**src/rtl/color_pkg.sv**
```systemverilog
// Shared colour types and constants for the VGA render path: pixel type,
// transparency key, fade levels and the fade FSM encoding.
package color_pkg;

    typedef struct packed {
        logic [7:0] r;
        logic [7:0] g;
        logic [7:0] b;
    } rgb_t;

    localparam rgb_t TRANSPARENT = '{r: 8'hFF, g: 8'h00, b: 8'hFF};

    localparam int LAYERS_DEFAULT = 4;
    typedef rgb_t [LAYERS_DEFAULT-1:0] rgb_layers_t;

    localparam int FADE_LEVEL_MAX = 8;

    localparam logic [1:0] CMD_FADE_OUT = 2'b01;
    localparam logic [1:0] CMD_FADE_IN  = 2'b10;

    typedef enum logic [1:0] {
        IDLE     = 2'd0,
        FADE_OUT = 2'd1,
        DARK     = 2'd2,
        FADE_IN  = 2'd3
    } fade_state_t;

    // Each channel becomes (c * (8 - level)) >> 3 with a 12-bit product, truncated.
    function automatic rgb_t scale_rgb(input rgb_t c, input logic [3:0] level);
        logic [11:0] mult;
        rgb_t        s;
        mult = 12'(FADE_LEVEL_MAX) - 12'(level);
        s.r  = 8'((12'(c.r) * mult) >> 3);
        s.g  = 8'((12'(c.g) * mult) >> 3);
        s.b  = 8'((12'(c.b) * mult) >> 3);
        return s;
    endfunction

endpackage

```
**src/rtl/layer_priority_enc.sv**
```systemverilog
// First-set (lowest index wins) encoder. Returns the index of the first set
// request bit plus a hit flag; with no request the index is N.
module layer_priority_enc #(
    parameter int N = 4
) (
    input  logic [N-1:0]               req,
    output logic [$clog2(N+1)-1:0]     idx,
    output logic                       hit
);

    localparam int IDX_W = $clog2(N+1);

    always_comb begin
        idx = IDX_W'(N);
        hit = 1'b0;
        // Walk from the top so the lowest set index is the last assignment.
        for (int i = N - 1; i >= 0; i--) begin
            if (req[i]) begin
                idx = IDX_W'(i);
                hit = 1'b1;
            end
        end
    end

endmodule

```
**src/rtl/layer_compositor.sv**
```systemverilog
// Per-pixel layer compositor with frame-synchronous layer masks.
// Optional fade scaler and FSM compiled in with `define LAYER_FADE_EN.
module layer_compositor
    import color_pkg::*;
#(
    parameter int NUM_LAYERS = 4,
    parameter int FADE_STEP  = 2
) (
    input  logic                              clk,
    input  logic                              reset,
    input  logic                              frame_start,
    input  logic                              pix_valid_i,
    input  rgb_t [NUM_LAYERS-1:0]             layer_rgb_i,
    input  rgb_t                              bg_rgb_i,
    input  logic                              cfg_we,
    input  logic [NUM_LAYERS-1:0]             cfg_mask_i,
    input  logic [1:0]                        fade_cmd_i,
    output logic                              pix_valid_o,
    output rgb_t                              pix_rgb_o,
    output logic [$clog2(NUM_LAYERS+1)-1:0]   hit_layer_o,
    output logic                              fade_busy_o
);

    localparam int HIT_W = $clog2(NUM_LAYERS+1);

    logic [NUM_LAYERS-1:0] shadow_mask_reg;
    logic [NUM_LAYERS-1:0] active_mask_reg;
    logic [NUM_LAYERS-1:0] eff_mask;
    logic [NUM_LAYERS-1:0] opaque_next;

    logic                  valid1_reg;
    logic [NUM_LAYERS-1:0] opaque1_reg;
    rgb_t [NUM_LAYERS-1:0] layers1_reg;
    rgb_t                  bg1_reg;

    logic [HIT_W-1:0]      enc_idx;
    logic                  enc_hit;
    rgb_t                  sel_rgb;

    logic                  valid2_reg;
    rgb_t                  rgb2_reg;
    logic [HIT_W-1:0]      hit2_reg;

    // The pixel coincident with frame_start already sees the new mask.
    always_comb begin
        eff_mask = active_mask_reg;
        if (frame_start)
            eff_mask = cfg_we ? cfg_mask_i : shadow_mask_reg;
    end

    always_ff @(posedge clk or posedge reset) begin
        if (reset) begin
            shadow_mask_reg <= '1;
            active_mask_reg <= '1;
        end else begin
            if (cfg_we)
                shadow_mask_reg <= cfg_mask_i;
            if (frame_start)
                active_mask_reg <= eff_mask;
        end
    end

    generate
        for (genvar gi = 0; gi < NUM_LAYERS; gi++) begin : g_opaque
            assign opaque_next[gi] = eff_mask[gi] && (layer_rgb_i[gi] != TRANSPARENT);
        end
    endgenerate

    always_ff @(posedge clk or posedge reset) begin
        if (reset) begin
            valid1_reg  <= 1'b0;
            opaque1_reg <= '0;
            layers1_reg <= '0;
            bg1_reg     <= '0;
        end else begin
            valid1_reg <= pix_valid_i;
            if (pix_valid_i) begin
                opaque1_reg <= opaque_next;
                layers1_reg <= layer_rgb_i;
                bg1_reg     <= bg_rgb_i;
            end
        end
    end

    layer_priority_enc #(
        .N (NUM_LAYERS)
    ) u_prio (
        .req (opaque1_reg),
        .idx (enc_idx),
        .hit (enc_hit)
    );

    always_comb begin
        sel_rgb = bg1_reg;
        for (int k = 0; k < NUM_LAYERS; k++) begin
            if (enc_hit && enc_idx == HIT_W'(k))
                sel_rgb = layers1_reg[k];
        end
    end

    always_ff @(posedge clk or posedge reset) begin
        if (reset) begin
            valid2_reg <= 1'b0;
            rgb2_reg   <= '0;
            hit2_reg   <= '0;
        end else begin
            valid2_reg <= valid1_reg;
            if (valid1_reg) begin
                rgb2_reg <= sel_rgb;
                hit2_reg <= enc_idx;
            end
        end
    end

`ifdef LAYER_FADE_EN
    localparam int CNT_W = (FADE_STEP > 1) ? $clog2(FADE_STEP) : 1;

    fade_state_t      state_reg, state_next;
    logic [3:0]       level_reg, level_next;
    logic [CNT_W-1:0] step_cnt_reg, step_cnt_next;

    logic             valid3_reg;
    rgb_t             rgb3_reg;
    logic [HIT_W-1:0] hit3_reg;

    always_ff @(posedge clk or posedge reset) begin
        if (reset) begin
            state_reg    <= IDLE;
            level_reg    <= '0;
            step_cnt_reg <= '0;
        end else begin
            state_reg    <= state_next;
            level_reg    <= level_next;
            step_cnt_reg <= step_cnt_next;
        end
    end

    // Everything advances only on frame_start; commands mid-fade are dropped.
    always_comb begin
        state_next    = state_reg;
        level_next    = level_reg;
        step_cnt_next = step_cnt_reg;
        if (frame_start) begin
            case (state_reg)
                IDLE: begin
                    if (fade_cmd_i == CMD_FADE_OUT) begin
                        state_next    = FADE_OUT;
                        step_cnt_next = '0;
                    end
                end
                FADE_OUT: begin
                    if (step_cnt_reg == CNT_W'(FADE_STEP - 1)) begin
                        step_cnt_next = '0;
                        level_next    = level_reg + 4'd1;
                        if (level_reg == 4'(FADE_LEVEL_MAX - 1))
                            state_next = DARK;
                    end else begin
                        step_cnt_next = step_cnt_reg + CNT_W'(1);
                    end
                end
                DARK: begin
                    if (fade_cmd_i == CMD_FADE_IN) begin
                        state_next    = FADE_IN;
                        step_cnt_next = '0;
                    end
                end
                FADE_IN: begin
                    if (step_cnt_reg == CNT_W'(FADE_STEP - 1)) begin
                        step_cnt_next = '0;
                        level_next    = level_reg - 4'd1;
                        if (level_reg == 4'd1)
                            state_next = IDLE;
                    end else begin
                        step_cnt_next = step_cnt_reg + CNT_W'(1);
                    end
                end
                default: state_next = IDLE;
            endcase
        end
    end

    always_comb begin
        fade_busy_o = (state_reg == FADE_OUT) || (state_reg == FADE_IN);
    end

    always_ff @(posedge clk or posedge reset) begin
        if (reset) begin
            valid3_reg <= 1'b0;
            rgb3_reg   <= '0;
            hit3_reg   <= '0;
        end else begin
            valid3_reg <= valid2_reg;
            if (valid2_reg) begin
                rgb3_reg <= scale_rgb(rgb2_reg, level_reg);
                hit3_reg <= hit2_reg;
            end
        end
    end

    assign pix_valid_o = valid3_reg;
    assign pix_rgb_o   = rgb3_reg;
    assign hit_layer_o = hit3_reg;
`else
    logic              unused_fade_cmd;
    localparam int     unused_fade_step = FADE_STEP;

    assign unused_fade_cmd = ^fade_cmd_i;
    assign fade_busy_o     = 1'b0;
    assign pix_valid_o     = valid2_reg;
    assign pix_rgb_o       = rgb2_reg;
    assign hit_layer_o     = hit2_reg;
`endif

endmodule

```
**config.mk**
```make
export PLATFORM = ihp-sg13g2
export DESIGN_NAME = layer_compositor
export DESIGN_NICKNAME = d
export VERILOG_FILES = /design/src/rtl/color_pkg.sv /design/src/rtl/layer_priority_enc.sv /design/src/rtl/layer_compositor.sv
export SDC_FILE = /design/constraint.sdc
export NUM_CORES = 1
export LEC_CHECK = 0
export ABC_AREA = 1
export BUFFER_PORTS_ARGS = -buffer_cell sg13g2_buf_2
export CELL_PAD_IN_SITES_DETAIL_PLACEMENT = 1
export CELL_PAD_IN_SITES_GLOBAL_PLACEMENT = 2
export CORE_AREA = 18 18 218 221
export CTS_BUF_LIST = sg13g2_buf_16
export CTS_CLUSTER_DIAMETER = 30
export DETAILED_ROUTE_END_ITERATION = 6
export DIE_AREA = 0 0 236 239
export PLACE_DENSITY = 0.81
export RECOVER_POWER = 50
export SETUP_SLACK_MARGIN = 0.3
export SYNTH_ARGS = -nofsm -noshare
export SYNTH_HDL_FRONTEND = slang
export SYNTH_HIERARCHICAL = 1
export SYNTH_SLANG_ARGS = --single-unit
```
**constraint.sdc**
```tcl
create_clock -name clk -period 5.05 [get_ports clk]
set_clock_uncertainty 0.2 [all_clocks]
set_input_delay 1.01 -clock clk [delete_from_list [all_inputs] [get_ports clk]]
set_output_delay 1.01 -clock clk [all_outputs]
set_load 0.05 [all_outputs]
```
==> flow_metrics.tcl, run 1 <==
set metrics [dict create \
    chipWidth_microns 236 \
    layout_common_cells "sg13g2_dfrbpq_1 (161), sg13g2_nand2_1 (135), sg13g2_buf_2 (124)" \
    min_delay_worst_endpoint "layers1_reg[80]" \
    drtAntennaViolNets 0 \
    grt_pass1_vias 7080 \
    setup_violations 0 \
    power_report.internal_total_mw 3.55 \
    hold_viol 0 \
    worst-slew-pin-transition_ps 435 \
    routed_wl_mm 33.6 \
    total_die_area_sq_um 56400 \
    post_cts_resized 0 \
    net-switching-power_mw 1.05 \
    grt_max_degree 17 \
    global_route_wire_length_before_repair_mm 49.9 \
    finalSetupTns_ps 0 \
    timing.critical_path.max_delay_family "buffers and inverters" \
    mostFrequentLayoutCell "sg13g2_dfrbpq_1" \
    synth_cell_types 27 \
    r2r_cells 12 \
    dr.max_layer_used "Metal4" \
    slowest_delay_ps 250 \
    gpl.final_weighted_congestion 0.520 \
    power.ir.vdd_worst_mv 3.25 \
    timing.critical_path.slowest_stage_cell "sg13g2_buf_1" \
    seq_power_share_pct 42.9 \
    synth_simple_gate_area_share_pct 20.0 \
    critical_path.endpoint_type "flop" \
    data_arrival_time_at_the_worst_slack_endpoint_ps 2420 \
    floorplan.core_area_sq_um 40000 \
    n_antenna_cell 0 \
    metal2Wirelength_mm 17.3 \
    clock.fmax_ghz 0.409 \
    clock_transition_at_path_regs_ps 20 \
    grt_antenna_before_repair 0 \
    die_height_microns 239 \
    fanout_violations 1 \
    dr.first_iter.drc_count 300 \
    synth.mux.area_fraction_pct 7.37 \
    timing.critical_path.cells "buf_1, buf_1, buf_1, buf_1, buf_1, buf_1, mux2_1" \
    rsz_0062_raised_after_global_routing "false" \
    ys.warnings.count 4 \
    synth_compound_area_share_pct 9.87 \
    crit_path_start_kind "primary input" \
    status "finished, violations left" \
    cts_max_level 5 \
    tap_cells 0 \
    final_layout_size_suffix_gt1_share_pct 25.9 \
    net_count_reported_at_finish 1205 \
    cts_tree "done" \
    tritoncts.num_buffers 49 \
    critical_path.n_buffers_inverters 6 \
    synth_xor_xnor_area_share_pct 0 \
    metal3WireLength_mm 15.9 \
    post_synthesis_net_count 960 \
    grt_util_all_layers_pct 7.84 \
    fin_ws_ps 2610 \
    pwr-share-clk_pct 41.6 \
    max-slew-margin-rel_pct 82.7 \
    cts_buffer_depth 3 \
    max_cap_viol_count 0 \
    timing.final.crit_share_pct 48.4 \
    netlist_area_sq_um 14500 \
    detailroute.via_count 6195 \
    post_drt_via_cell_ratio 5.77 \
    setup.worst_path.class "in -> reg" \
    min_period_ps 2440 \
    numPortBuffers 156 \
    worstReg2RegEnd "pix_rgb_o[3]" \
    drv_slew 0 \
    postSynthCellCount 829 \
    post_cts_hold_buffer_count 0 \
    cts_post_setup_buffers_inserted 0 \
    clock_insertion_delay_at_the_later_pin_of_the_skew_report_ps 290 \
    syn2layout_area_growth_pct 23.7 \
    dr.pass1.iters 6 \
    power_switching_share_pct 22.8 \
    main_combinational_cell_family_by_area_after_synthesis "simple AND/OR/NAND/NOR gates" \
    reg2reg_setup_slack_ps 2880 \
    synth.avg_cell_area_sq_um 17.5 \
    worst_hold_startpoint "layers1_reg[80]" \
    violations "max-fanout violations" \
    place_worst_setup_slack_ps 2410 \
    critical_path_required_ps 5020 \
    power_density_nw_per_um2 256 \
    synth-seq-cells 161 \
    rows 53 \
    remaining_drc_errors 0 \
    max_fanout_on_critical_path 8 \
    most_used_flip_flop_cell_after_synthesis "sg13g2_dfrbpq_1" \
    clockRootBuffer "sg13g2_buf_16" \
    timing.hold.worst_path_depth 2 \
    top_level_ports 160 \
    power.combinational.fraction_pct 15.5 \
    overflow 0 \
    initial_core_util_pct 36.3 \
    hold_path_class "reg -> reg" \
    cts.sink_count 161 \
    power.leakage_nw 1420 \
    critical_path.most_common_cell "sg13g2_buf_1" \
    largest_reg_flops 96 \
    metal4_length_microns 370 \
    hpwlAfterDp_mm 27.1 \
    dr_wl_cell_microns 31.3 \
    yosysSeqAreaShare_pct 54.3 \
    timing.rr.start "opaque1_reg[3]" \
]
cells by family after synthesis:
kind of cell,count (synthesis)
other cells,1
mux,59
compound gates,146
flops,161
buf+inv,131
simple gates,331
worst max-delay path by stage:
stage	startpoint	to	depth (start not counted)	slack (ps)
3_3_place_gp	reset	layers1_reg[40]	6	2400
6_report	pix_valid_i	bg1_reg[8]	7	2610
3_5_place_dp	reset	layers1_reg[35]	6	2410
2_1_floorplan	reset	active_mask_reg[0]	1	890
5_1_grt	pix_valid_i	bg1_reg[8]	7	2520
4_1_cts	pix_valid_i	bg1_reg[8]	7	2700
cell usage after synthesis, types with 2 or more instances:
cell | n | area [sq um]
sg13g2_nor3_1 | 4 | 36.3
sg13g2_nor4_1 | 7 | 76.2
sg13g2_inv_2 | 2 | 14.5
sg13g2_nand2_1 | 131 | 951
sg13g2_mux2_1 | 59 | 1070
sg13g2_nand3_1 | 49 | 445
sg13g2_o21ai_1 | 49 | 445
sg13g2_dfrbpq_1 | 161 | 7890
sg13g2_nor2_2 | 3 | 32.7
sg13g2_inv_4 | 3 | 32.7
sg13g2_buf_1 | 22 | 160
sg13g2_nor2_1 | 34 | 247
sg13g2_nand4_1 | 16 | 174
sg13g2_buf_4 | 3 | 43.5
sg13g2_buf_2 | 3 | 27.2
sg13g2_buf_8 | 21 | 495
sg13g2_nand2b_1 | 2 | 18.1
sg13g2_a21oi_1 | 77 | 699
sg13g2_a21oi_2 | 20 | 290
sg13g2_inv_1 | 75 | 408
sg13g2_nand2_2 | 82 | 893
layout make-up:
class | instances | area (sq um)
inverters | 80 | 455
fillers | 2695 | 22000
tie cells | 1 | 7.26
flip-flops and latches | 161 | 7890
clock inverters | 1 | 5.44
clock buffers | 49 | 2220
repair buffers | 245 | 2000
multi-input cells | 536 | 5390
metal layers:
layer	up-vias	track usage, %
Metal1	3340	-
Metal5	-	0
Metal2	2810	18.1
Metal4	0	0.136
Metal3	45	13.5
power groups by stage:
| stage | combinational [mW] | sequential, mW | clock, mW |
|---|---|---|---|
| global route | 0.786 | 1.99 | 1.98 |
| finish | 0.714 | 1.97 | 1.91 |
| global placement | 0.732 | 1.98 | 0 |
| detailed placement | 0.741 | 1.99 | 0 |
| floorplan | 0.426 | 2.11 | 0 |
| CTS | 0.746 | 1.98 | 1.93 |
tightest hold or removal path, delay by kind of cell, from the launching register on:
kind / cells / cell delay, ps
DFF: 1 / 160
buffers and inverters: 1 / 40
AOI/OAI and AO/OA: 1 / 50
through the flow:
step | util, % | hold WS [ps] | cell area [sq um] | power [mW] | std cells
2_1_floorplan | - | -7.79 | 14500 | 2.54 | 829
3_3_place_gp | 39.6 | 85.4 | 15800 | 2.72 | 1023
3_5_place_dp | 39.6 | 87.8 | 15800 | 2.73 | 1023
4_1_cts | 45.1 | 94.6 | 18100 | 4.65 | 1073
5_1_grt | 44.9 | 104 | 18000 | 4.76 | 1073
6_report | 44.9 | 89.9 | 18000 | 4.60 | 1073
No activity file was read; power rests on OpenSTA's default activity.
==> inputs of run 2 (changes only) <==
Settings changed: CORE_AREA 18 18 218 221 to 18 18 226 229, DIE_AREA 0 0 236 239 to 0 0 244 247, PLACE_DENSITY 0.81 to 0.79.
Clock period 5.05 ns to 2.15 ns, I/O delays scaled along.
==> run 2 against run 1 <==
The run still ends with max-fanout violations unresolved. Design area grew 2.1%. Power grew 140%. Clock power grew 140%. Critical path depth grew 8. Global-route usage shrank 0.26 points. Largest cell class unchanged. Largest power group unchanged.
==> flow_metrics.tcl, run 2 (synthesis gave the netlist of run 1 again) <==
set metrics [dict create \
    detailroute.via_count 6319 \
    place_worst_setup_slack_ps 316 \
    initial_core_util_pct 33.7 \
    grt_pass1_vias 7135 \
    power_density_nw_per_um2 596 \
    dr.first_iter.drc_count 193 \
    total_die_area_sq_um 60300 \
    mostFrequentLayoutCell "sg13g2_buf_2" \
    power.ir.vdd_worst_mv 7.65 \
    hpwlAfterDp_mm 27.6 \
    cts_tree "done" \
    layout_common_cells "sg13g2_buf_2 (162), sg13g2_dfrbpq_1 (161), sg13g2_nand2_1 (131)" \
    drv_slew 0 \
    timing.hold.worst_path_depth 2 \
    gpl.final_weighted_congestion 0.518 \
    n_antenna_cell 0 \
    clockRootBuffer "sg13g2_buf_16" \
    dr.pass1.iters 4 \
    tap_cells 0 \
    max-slew-margin-rel_pct 89.6 \
    cts_max_level 5 \
    violations "max-fanout violations" \
    overflow 0 \
    hold_viol 0 \
    finalHoldWorstSlack_ps 93.7 \
    grtUsagemetal4_pct 0 \
    min_period_ps 1820 \
    top_level_ports 160 \
    grt_antenna_before_repair 0 \
    grt_max_degree 17 \
    critical_path.endpoint_type "flop" \
    data_arrival_time_at_the_worst_slack_endpoint_ps 1790 \
    globalRoute.busiestLayer "Metal2" \
    metal2Wirelength_mm 18.4 \
    fill_cells 2915 \
    r2r_cells 15 \
    hold_path_class "reg -> reg" \
    fin_ws_ps 335 \
    timing.final.crit_share_pct 84.4 \
    net_count_reported_at_finish 1235 \
    clock.fmax_ghz 0.551 \
    chipWidth_microns 244 \
    max_fanout_on_critical_path 8 \
    numPortBuffers 156 \
    fanout_violations 1 \
    largest_reg_flops 96 \
    finalSetupTns_ps 0 \
    metal4_length_microns 169 \
    tritoncts.num_buffers 49 \
    remaining_drc_errors 0 \
    floorplan.core_area_sq_um 43100 \
    clock_transition_at_path_regs_ps 20 \
    syn2layout_area_growth_pct 26.3 \
    setup_violations 0 \
    worst-slew-pin-transition_ps 261 \
    routed_wl_mm 34.5 \
    grt_use_metal3_pct 12.8 \
    max_cap_viol_count 0 \
    post_cts_hold_buffer_count 0 \
    cts_buffer_depth 3 \
    crit_path_start_kind "flop" \
    critical_path_required_ps 2130 \
    metal3WireLength_mm 15.9 \
    cts.sink_count 161 \
    status "finished, violations left" \
    power_mw 10.9 \
    dr_wl_cell_microns 31.3 \
    global_route_wire_length_before_repair_mm 51.0 \
    setup.worst_path.class "reg -> reg" \
    rsz_0062_raised_after_global_routing "true" \
    final_layout_size_suffix_gt1_share_pct 29.6 \
    clock_insertion_delay_at_the_later_pin_of_the_skew_report_ps 290 \
    rows 55 \
    grt_util_all_layers_pct 7.58 \
    use_metal2_pct 17.9 \
    die_height_microns 247 \
    post_drt_via_cell_ratio 5.73 \
    drtAntennaViolNets 0 \
    power.leakage_nw 1600 \
]
==> run 2: cell count changes in the layout (fill, tap and decap cells not counted), moves of 3 or more <==
cell	delta
sg13g2_nand2_2	+4
sg13g2_buf_4	+3
sg13g2_buf_2	+38
sg13g2_nand2_1	-4
sg13g2_buf_8	+3
sg13g2_buf_1	-14
==> run 2: power breakdown <==
group          switching, mW  internal (mW)
registers              0.125           4.51
clock network           1.20           3.30
logic                   1.16          0.634
total                   2.49           8.44
==> run 2: worst paths after layout <==
| kind | startpoint | end | slack [ps] |
|---|---|---|---|
| setup / recovery | opaque1_reg[3] | pix_rgb_o[6] | 330 |
| hold / removal | pix_rgb_o[20] | pix_rgb_o[20] | 90 |
| setup reg to reg | opaque1_reg[3] | pix_rgb_o[6] | 330 |
| hold reg to reg | pix_rgb_o[20] | pix_rgb_o[20] | 90 |
| max in group asynchronous | reset | pix_valid_o | 700 |
| min in group asynchronous | reset | pix_rgb_o[19] | 490 |
==> run 2: critical path: stages (launching register included) <==
cell	delay, ps
sg13g2_dfrbpq_1	190
sg13g2_nor2_2	70
sg13g2_nor2b_1	230
sg13g2_inv_2	60
sg13g2_inv_1	50
sg13g2_nor3_2	50
sg13g2_buf_2	110
sg13g2_buf_8	90
sg13g2_buf_2	100
sg13g2_buf_4	110
sg13g2_nand3_1	40
sg13g2_nand3_1	210
sg13g2_nand2_2	70
sg13g2_nand2_2	50
sg13g2_nand2_2	40
sg13g2_nand2_2	40
==> run 2: repair_timing <==
| item | in CTS | in global routing |
|---|---|---|
| cloned | 0 | 0 |
| pin swaps | 1 | 4 |
| gates resized for setup | 2 | 5 |
| setup buffers | 0 | 13 |
| endpoints found under the setup margin | 5 | 9 |
==> run 2: per-stage QoR <==
stage	util (%)	instance area, sq um	cells
3_3_place_gp	37.2	16000	1040
2_1_floorplan	-	14500	829
6_report	42.6	18300	1103
3_5_place_dp	37.2	16000	1040
5_1_grt	42.6	18300	1103
4_1_cts	42.4	18300	1090
==> run 2: area by class of cell <==
class                           instances  area, sq um  area share, %
Multi-Input combinational cell        536         5410           29.5
Inverter                               80          450           2.45
Clock inverter                          1         5.44         0.0297
Timing Repair Buffer                  275         2360           12.9
Tie cell                                1         7.26         0.0396
Clock buffer                           49         2220           12.1
Sequential cell                       161         7890           43.0
==> run 2: routing by layer <==
metal / vias up / part of all wire, %
Metal5: - / 0.017
Metal1: 3400 / -
Metal2: 2884 / 53
Metal4: 2 / 0.49
Metal3: 33 / 46
==> inputs of run 3 (changes only) <==
Settings changed: CORE_AREA 18 18 226 229 to 18 18 218 221, DIE_AREA 0 0 244 247 to 0 0 236 239, PLACE_DENSITY 0.79 to 0.81.
Clock period 2.15 ns to 1.7 ns, I/O delays scaled along.
==> run 3 against run 2 <==
The run still ends with max-fanout violations unresolved. Power rose by 28%. Sequential power increased by 27%. Clock power rose by 26%. Sequential share of layout area shrank 0.98 points. First-iteration DRC count grew 26%. Critical endpoint is now pix_rgb_o[8].
==> flow_metrics.tcl, run 3 (synthesis gave the netlist of run 1 again) <==
set metrics [dict create \
    setup_violations 0 \
    overflow 0 \
    global_route_wire_length_before_repair_mm 51.9 \
    chipWidth_microns 236 \
    initial_core_util_pct 36.3 \
    timing.critical_path.slowest_stage_cell "sg13g2_dfrbpq_2" \
    numPortBuffers 156 \
    dr.pass1.iters 4 \
    cts_max_level 5 \
    finalHoldWorstSlack_ps 22.8 \
    final_cell_area_excluding_filler_cells_sq_um 18800 \
    post_drt_via_cell_ratio 5.69 \
    power.ir.vdd_worst_mv 14.1 \
    crit_path_start_kind "flop" \
    power_density_nw_per_um2 745 \
    grt_max_degree 17 \
    tritoncts.num_buffers 49 \
    timing.critical_path.cells "nor2_2, nor2b_2, inv_2, inv_2, nor3_2, buf_1, and2_2, buf_4, buf_8, a21oi_2, nand2_2, nand2_2, nand2_2, nand2_2" \
    hold_path_class "in -> reg" \
    die_height_microns 239 \
    n_antenna_cell 0 \
    metal2Wirelength_mm 18.6 \
    critical_path_required_ps 1670 \
    tap_cells 0 \
    min_period_ps 1600 \
    status "finished, violations left" \
    clockRootBuffer "sg13g2_buf_16" \
    data_arrival_time_at_the_worst_slack_endpoint_ps 1570 \
    placement.cell_area_sq_um 16200 \
    syn2layout_area_growth_pct 29.4 \
    worst-slew-pin-transition_ps 311 \
    detailroute.via_count 6400 \
    violations "max-fanout violations" \
    fill_cells 2658 \
    drtAntennaViolNets 0 \
    grt_util_all_layers_pct 8.13 \
    hpwlAfterDp_mm 28.0 \
    rows 53 \
    gpl.final_weighted_congestion 0.531 \
    critical_path.endpoint_type "flop" \
    setup.worst_path.class "reg -> reg" \
    clock_insertion_delay_at_the_later_pin_of_the_skew_report_ps 290 \
    routed_wl_mm 34.8 \
    dr_wl_cell_microns 31.0 \
    total_die_area_sq_um 56400 \
    final_layout_size_suffix_gt1_share_pct 32.8 \
    clock.fmax_ghz 0.627 \
    power.leakage_nw 1380 \
    max-slew-margin-rel_pct 87.6 \
    slowest_delay_ps 190 \
    cts.sink_count 161 \
    hold_viol 0 \
    fin_cells 1124 \
    drv_slew 0 \
    finalSetupTns_ps 0 \
    top_level_ports 160 \
    metal3WireLength_mm 15.9 \
    dr.first_iter.drc_count 244 \
    cts_buffer_depth 3 \
    rsz_0062_raised_after_global_routing "true" \
    timing.final.crit_share_pct 93.9 \
    critical_path.most_common_cell "sg13g2_nand2_2" \
    remaining_drc_errors 0 \
    fanout_violations 1 \
    max_cap_viol_count 0 \
    cts_tree "done" \
    layout_common_cells "sg13g2_buf_2 (171), sg13g2_dfrbpq_1 (157), sg13g2_nand2_1 (126)" \
    max_fanout_on_critical_path 8 \
    largest_reg_flops 96 \
    mostFrequentLayoutCell "sg13g2_buf_2" \
    grt_pass1_vias 7236 \
    net_count_reported_at_finish 1255 \
    clock_transition_at_path_regs_ps 20 \
    floorplan.core_area_sq_um 40000 \
    dp.cells 1049 \
    metal4_length_microns 340 \
    grt_antenna_before_repair 0 \
]
-- run 3: changes by cell type in the layout (fill, tap and decap cells not counted), moves of 5 or more --
cell,before,now
sg13g2_buf_1,107,101
sg13g2_nand2_1,131,126
sg13g2_buf_2,162,171
sg13g2_nand2_2,82,87
sg13g2_buf_4,3,10
sg13g2_buf_8,3,9
-- run 3: worst paths after layout --
check,start,endpoint,slack (ps),cells past startpoint
worst min-delay path,cfg_mask_i[0],shadow_mask_reg[0],20,2
worst max register to register,opaque1_reg[3],pix_rgb_o[8],100,14
worst min register to register,valid1_reg,pix_valid_o,90,0
max in group asynchronous,reset,hit_layer_o[0],330,5
min in group asynchronous,reset,pix_rgb_o[19],480,3
worst max-delay path,opaque1_reg[3],pix_rgb_o[8],100,14
-- run 3: critical path, delay by kind of cell, from the launching register on --
kind | cells | cell delay [ps]
DFF | 1 | 190
and+or+nand+nor | 8 | 630
AOI/OAI and AO/OA | 1 | 30
buffers and inverters | 5 | 410
-- run 3: timing repair --
action	in CTS	in global routing
pin swaps	4	3
setup buffers	9	12
hold buffers	3	0
hold endpoints to repair	3	0
gates resized for setup	26	9
endpoints found under the setup margin	24	24
-- run 3: power breakdown --
group          internal (mW)  switching (mW)  total, mW
logic                  0.918            1.52       2.44
clock network           4.17            1.51       5.68
registers               5.71           0.172       5.88
-- run 3: metrics by stage --
step | util (%) | power, mW | setup WS [ps]
finish | 47.0 | 14.0 | 104
global route | 47.0 | 14.5 | 25.4
CTS | 46.9 | 14.0 | 144
detailed placement | 40.6 | 8.22 | 48.4
global placement | 40.6 | 8.17 | 67.4
floorplan | - | 7.51 | 268
-- run 3: cell type report --
class	count	area [sq um]	area share (%)
clock buffers	49	2220	11.8
multi-input cells	536	5460	29.1
flip-flops and latches	161	7890	42.0
clock inverters	2	10.9	0.0579
inverters	80	459	2.44
repair buffers	295	2740	14.6
tie cells	1	7.26	0.0386
-- run 3: metal layers --
layer / up-vias / global-route usage (%) / part of all wire (%)
Metal3: 42 / 13.4 / 46
Metal2: 2908 / 19.6 / 53
Metal5: - / 0 / 0
Metal1: 3450 / - / -
Metal4: 0 / 0 / 0.98
